===== src/rtl/partial_state_shuttle.sv =====
// Serial shuttle for lifted partial-circuit state: snapshots lifted_output out, shifts lifted_input in, commits atomically.
// Optional even-parity beat on both streams when PARTIAL_SHUTTLE_PARITY_EN is defined.
module partial_state_shuttle #(
    parameter int              N_OUT   = 3,
    parameter int              N_IN    = 4,
    parameter logic [N_IN-1:0] INIT_IN = '0
) (
    input  logic             CLK,
    input  logic             ASYNCRESET,
    input  logic             start,
    input  logic             abort,
    input  logic [N_OUT-1:0] lifted_output,
    output logic [N_IN-1:0]  lifted_input,
    output logic             so_valid,
    input  logic             so_ready,
    output logic             so_data,
    input  logic             si_valid,
    output logic             si_ready,
    input  logic             si_data,
    output logic             busy,
    output logic             done,
    output logic             err
);
`ifdef PARTIAL_SHUTTLE_PARITY_EN
    localparam int PAR = 1;
`else
    localparam int PAR = 0;
`endif
    localparam int              OUT_W   = N_OUT + PAR;
    localparam int              IN_W    = N_IN + PAR;
    localparam int              CW      = 7;
    localparam logic [CW-1:0]   OUT_LIM = CW'(OUT_W);
    localparam logic [CW-1:0]   IN_LIM  = CW'(IN_W);
    localparam logic [IN_W-1:0] IN_MSB  = IN_W'(1) << (IN_W - 1);

    typedef enum logic [1:0] {S_IDLE, S_SHIFT, S_COMMIT} state_t;

    state_t           r_state, w_next;
    logic [OUT_W-1:0] r_out_sr;
    logic [IN_W-1:0]  r_in_sr;
    logic [CW-1:0]    r_out_cnt, r_in_cnt;
    logic [N_IN-1:0]  r_lifted;
    logic [OUT_W-1:0] w_snapshot;
    logic             w_out_more, w_in_more, w_so_beat, w_si_beat, w_par_ok;

`ifdef PARTIAL_SHUTTLE_PARITY_EN
    assign w_snapshot = {^lifted_output, lifted_output};
    assign w_par_ok   = ((^r_in_sr[N_IN-1:0]) == r_in_sr[N_IN]);
`else
    assign w_snapshot = lifted_output;
    assign w_par_ok   = 1'b1;
`endif

    assign w_out_more   = (r_out_cnt < OUT_LIM);
    assign w_in_more    = (r_in_cnt < IN_LIM);
    assign w_so_beat    = so_valid & so_ready;
    assign w_si_beat    = si_valid & si_ready;
    assign so_data      = r_out_sr[0];
    assign lifted_input = r_lifted;

    always_ff @(posedge CLK or posedge ASYNCRESET) begin
        if (ASYNCRESET) begin
            r_state <= S_IDLE;
        end else begin
            r_state <= w_next;
        end
    end

    always_comb begin
        w_next = r_state;
        case (r_state)
            S_IDLE:   if (start) w_next = S_SHIFT;
            S_SHIFT: begin
                if (abort)                           w_next = S_IDLE;
                else if (!w_out_more && !w_in_more)  w_next = S_COMMIT;
            end
            S_COMMIT: w_next = S_IDLE;
            default:  w_next = S_IDLE;
        endcase
    end

    always_comb begin
        so_valid = 1'b0;
        si_ready = 1'b0;
        busy     = (r_state != S_IDLE);
        done     = 1'b0;
        err      = 1'b0;
        case (r_state)
            S_SHIFT: begin
                so_valid = w_out_more;
                si_ready = w_in_more;
            end
            S_COMMIT: begin
                done = w_par_ok;
`ifdef PARTIAL_SHUTTLE_PARITY_EN
                err  = !w_par_ok;
`endif
            end
            default: ;
        endcase
    end

    // Shift registers, beat counters and the committed lifted_input drive.
    always_ff @(posedge CLK or posedge ASYNCRESET) begin
        if (ASYNCRESET) begin
            r_out_sr  <= '0;
            r_in_sr   <= '0;
            r_out_cnt <= '0;
            r_in_cnt  <= '0;
            r_lifted  <= INIT_IN;
        end else begin
            if (r_state == S_IDLE && start) begin
                r_out_sr  <= w_snapshot;
                r_in_sr   <= '0;
                r_out_cnt <= '0;
                r_in_cnt  <= '0;
            end else begin
                if (w_so_beat) begin
                    r_out_sr  <= r_out_sr >> 1;
                    r_out_cnt <= r_out_cnt + CW'(1);
                end
                // New bits enter at the top so the first bit ends up in bit 0.
                if (w_si_beat) begin
                    r_in_sr  <= (r_in_sr >> 1) | (si_data ? IN_MSB : '0);
                    r_in_cnt <= r_in_cnt + CW'(1);
                end
            end
            if (r_state == S_COMMIT && w_par_ok) begin
                r_lifted <= r_in_sr[N_IN-1:0];
            end
        end
    end
endmodule

===== config.mk =====
export PLATFORM = ihp-sg13g2
export DESIGN_NAME = partial_state_shuttle
export DESIGN_NICKNAME = d
export VERILOG_FILES = /design/src/rtl/partial_state_shuttle.sv
export SDC_FILE = /design/constraint.sdc
export NUM_CORES = 1
export LEC_CHECK = 0
export ABC_CLOCK_PERIOD_IN_PS = 1300
export BUFFER_PORTS_ARGS = -buffer_cell sg13g2_buf_2
export CORE_UTILIZATION = 35
export DETAILED_ROUTE_END_ITERATION = 10
export GPL_TIMING_DRIVEN = 0
export MAX_ROUTING_LAYER = Metal4
export SETUP_SLACK_MARGIN = 0.15
export SLEW_MARGIN = 20
export SYNTH_ARGS = -nofsm -noshare
export SYNTH_HDL_FRONTEND = slang
export SYNTH_SLANG_ARGS = --single-unit
export TNS_END_PERCENT = 5

===== constraint.sdc =====
create_clock -name CLK -period 1.3 [get_ports CLK]
set_clock_uncertainty 0.15 [all_clocks]
set_input_delay 0.325 -clock CLK [delete_from_list [all_inputs] [get_ports CLK]]
set_output_delay 0.325 -clock CLK [all_outputs]
set_load 0.05 [all_outputs]

==> run summary <==
The area taken by flip-flops and latches came out at 1320 um^2. CTS built an H-tree with a depth of 2. Measured along the x axis, the die boundary spans 112 um. Including well taps, the total number of placed cells is 139. The tightest min-delay check is of the reg2reg type.

For this design the total switching power over the nets is 0.000827 W. The area fraction of the dominant cell type after synthesis is 63.9%. The height of the die came out at 112 um.

The root buffer cell chosen for the clock tree is buf_4. In the final layout, the share of cells above drive strength 1 is 21.5%. By startpoint and endpoint, the worst setup path is classified as reg2out. The TritonCTS clock tree is done. The post-synth net total is 123. The per-instance average area after synthesis is 18.3 um^2. The insertion delay of the later-clocked pin in the worst-skew pair is 0.20 ns.

The count of non-filler cells in the finished layout came out at 158. The full die area came out at 12500 um^2. The pre-antenna-repair detailed-routing pass consisted of 4 iterations. The part of the total power dissipated in the clock network came out at 11.4%. Setup repair after global routing could not meet its margin everywhere. The count of standard-cell rows is 19. The combined area of the multi-input logic cells is 644 um^2. The internal portion of total power came out at 0.00198 W. The signal arrival time at the worst endpoint came out at 0.89 ns.

The mapped cell area came out at 2070 um^2. Dividing total power by cell area gives a power density of 1100 nW/um^2. The via count of the first global-routing pass is 916. The flow ran to the end, but the final reports show violations. After Yosys synthesis, XOR and XNOR cells account for 0.702% of the synthesized area. In this run, the combinational gates consume 35.3% of the power. The violation count after the first detailed-route iteration is 41.

By area the synthesized netlist is led by dfrbpq_1 64%, and2_1 4.8%, o21ai_1 4.8%. The remaining routing DRC violations is 0. The top-level port count is 20. The via-per-instance ratio came out at 5.65. The number of buffers and inverters on the critical path is 1. The worst setup timing slack at the placement stage came out at -0.0338 ns. The number of nets in the layout came out at 169. The average wire length per cell after detail routing is 23.0 um. The number of inserted filler cells in the final layout came out at 332. The sequential cell fraction of total power is 53.3%. The final reports fail on setup timing. The sequential cell area fraction in the yosys report came out at 63.9%. The critical path goes through nor2b_2 -> nand2_2 -> nor4_2 -> buf_8. The count of warnings emitted by yosys is 1.

The clock edge transition at the registers on the reported setup and hold paths came out at 0.05 ns. The cell family contributing the most delay on the critical path is simple AND/OR/NAND/NOR gates. The post-detailed-route count of antenna-violating nets came out at 0.

The Metal4 wire length came out at 90 um. The share of the synthesized area in compound gates (AO/OA/AOI/OAI) came out at 8.95%. After synthesis the netlist holds a flip-flop and latch count of 27. The number of hold violations in the final report is 0. The number of port buffers is 18. Along the worst path, the maximum fanout reaches 3. The number of different library cells in the post-synthesis netlist is 24. Of the available clock period, the critical path in the final layout requires 105%. The final weighted congestion of routability-driven global placement is 0.574. The sum of negative setup slack came out at -0.167 ns. The max-cap check violation count came out at 0.

The slew of the pin with the lowest slew margin came out at 0.231 ns. The worst supply voltage drop on vdd is 8.07 mV. Net switching is 29.5% of the power.

After Yosys synthesis, and, or, nand and nor cells account for 19.4% of the synthesized area. The leakage power is 195 nW. The largest individual stage delay along the critical path comes from the cell dfrbpq_1. Compared with the post-synthesis result, the final layout area differs by 23.4%. In the post-route analysis, the smallest setup slack over all paths is -0.0666 ns. 0 antenna diodes ended up in the layout. The number of sinks on the clock net is 27. Synthesis produced a netlist whose cell count is 113. The routed length on Metal2 came out at 2010 um. The minimum clock period after layout came out at 1.37 ns. The multiplexer fraction of the synthesized cell area is 0.877%. The detailed-route via count came out at 893. The startpoint type of the worst setup path is a flip-flop. In the layout the commonest cells are 27 x dfrbpq_1, 21 x buf_1, 17 x buf_2.

The starting utilization of the core area is 37.7%. The biggest area consumer among synthesized cells is dfrbpq_1. In this run the deepest clock path goes through 2 buffers. The final number of max-transition violations was 0.

The largest single stage delay on the critical path is 0.19 ns. Across every metal layer, demand over resource in global routing totals 6.13%. At the worst endpoint, the required time is 0.82 ns. STA classifies the critical path endpoint as an output port. The cell area after placement is 2300 um^2.

The leftover overflow at the end of global routing is 0. The number of max-fanout violations in the final report is 0. The total wire length after detailed routing is 3640 um. The floorplan step defined a core boundary enclosing 5480 um^2. The estimated wirelength of the detail-placed design is 2690 um. After clock tree synthesis, the flow added hold-fix buffers numbering 0.

The maximum number of pins on one net before global-route repair is 9. The number of setup violations in the final report came out at 5. The normalized max-slew margin came out at 90.8%. The library cell used most frequently in the layout, excluding fill and tap cells, is dfrbpq_1. The global-route wire length before repair came out at 5930 um. The combinational family with the most area after synthesis is simple AND/OR/NAND/NOR gates.

The number of antenna violations at the first check in global routing is 0. The worst-case hold slack is 0.128 ns. The maximum clock rate came out at 732 MHz. Across the placement rows, the number of tap cells is 0. After routing the design area is 2550 um^2. In the detailed route, the total length drawn on Metal3 is 1540 um. The number of buffers created by CTS came out at 5.
## logic make-up after synthesis
group,count (synthesis)
buf+inv,19
simple gates,45
flops,27
xor+xnor,1
other cells,1
mux,1
compound gates,19
## power groups by stage
stage,sequential [W],combinational (W),clock (W)
floorplan,0.00160,0.000450,0
global placement,0.00151,0.000725,0
detailed placement,0.00152,0.000764,0
CTS,0.00150,0.000971,0.000326
global route,0.00151,0.00107,0.000362
finish,0.00150,0.000990,0.000321
## cells in the mapped netlist
| master | number |
|---|---|
| inv_1 | 14 |
| mux2_1 | 1 |
| nand3b_1 | 2 |
| o21ai_1 | 11 |
| or2_1 | 1 |
| tielo | 1 |
| or3_1 | 1 |
| a22oi_1 | 1 |
| nand2b_1 | 2 |
| xnor2_1 | 1 |
| dfrbpq_1 | 27 |
| nor2b_2 | 1 |
| a221oi_1 | 2 |
| buf_4 | 1 |
| nor3_1 | 3 |
| nor2_1 | 6 |
| nand4_1 | 2 |
| nand2_1 | 9 |
| and2_1 | 11 |
| inv_2 | 1 |
| a21oi_1 | 5 |
| buf_1 | 3 |
| nand3_1 | 6 |
| nor4_1 | 1 |
## registers in the layout, summed over array words and instances (netlist names)
signal / count
r_out_sr: 3
lifted_input: 4
r_in_sr: 4
r_out_cnt: 7
r_state: 2
r_in_cnt: 7
## metal layers
metal / GRT usage [%] / part of all wire [%] / vias up
Metal5: - / 0 / -
Metal4: 0 / 2.5 / 0
Metal3: 6.61 / 42 / 22
Metal2: 11.6 / 55 / 385
Metal1: - / - / 486
## timing repair
action,4_1_cts,5_1_grt
setup buffers,12,1
resized for setup,14,1
setup endpoints to repair,21,26
pin swaps,7,5
## layout make-up
cell class,instances,share of cell area [%]
sequential,27,51.8
multi-input combinational,66,25.2
timing repair buffer,39,14.9
inverter,15,3.34
clock buffer,5,2.84
buffer,4,1.42
tie,1,0.284
clock inverter,1,0.213
## per-stage QoR
stage / util, % / total power [W]
after floorplan: - / 0.00205
after global placement: 40.9 / 0.00224
after detailed placement: 42.0 / 0.00228
after CTS: 46.4 / 0.00280
after global routing: 46.6 / 0.00295
final: 46.6 / 0.00281
## path summary, 6_finish.rpt
path                       slack, ns           end    startpoint  cells past startpoint
setup / recovery               -0.07      si_ready    r_state[0]                      4
hold / removal                  0.13  r_out_cnt[2]  r_out_cnt[2]                      1
setup reg to reg               -0.03   r_in_cnt[1]    r_state[0]                      8
hold reg to reg                 0.13  r_out_cnt[2]  r_out_cnt[2]                      1
max in group asynchronous       0.40   r_in_cnt[0]    ASYNCRESET                      4
min in group asynchronous       0.48    r_in_sr[1]    ASYNCRESET                      4
Note: power is estimated with default switching activity, not from simulation.
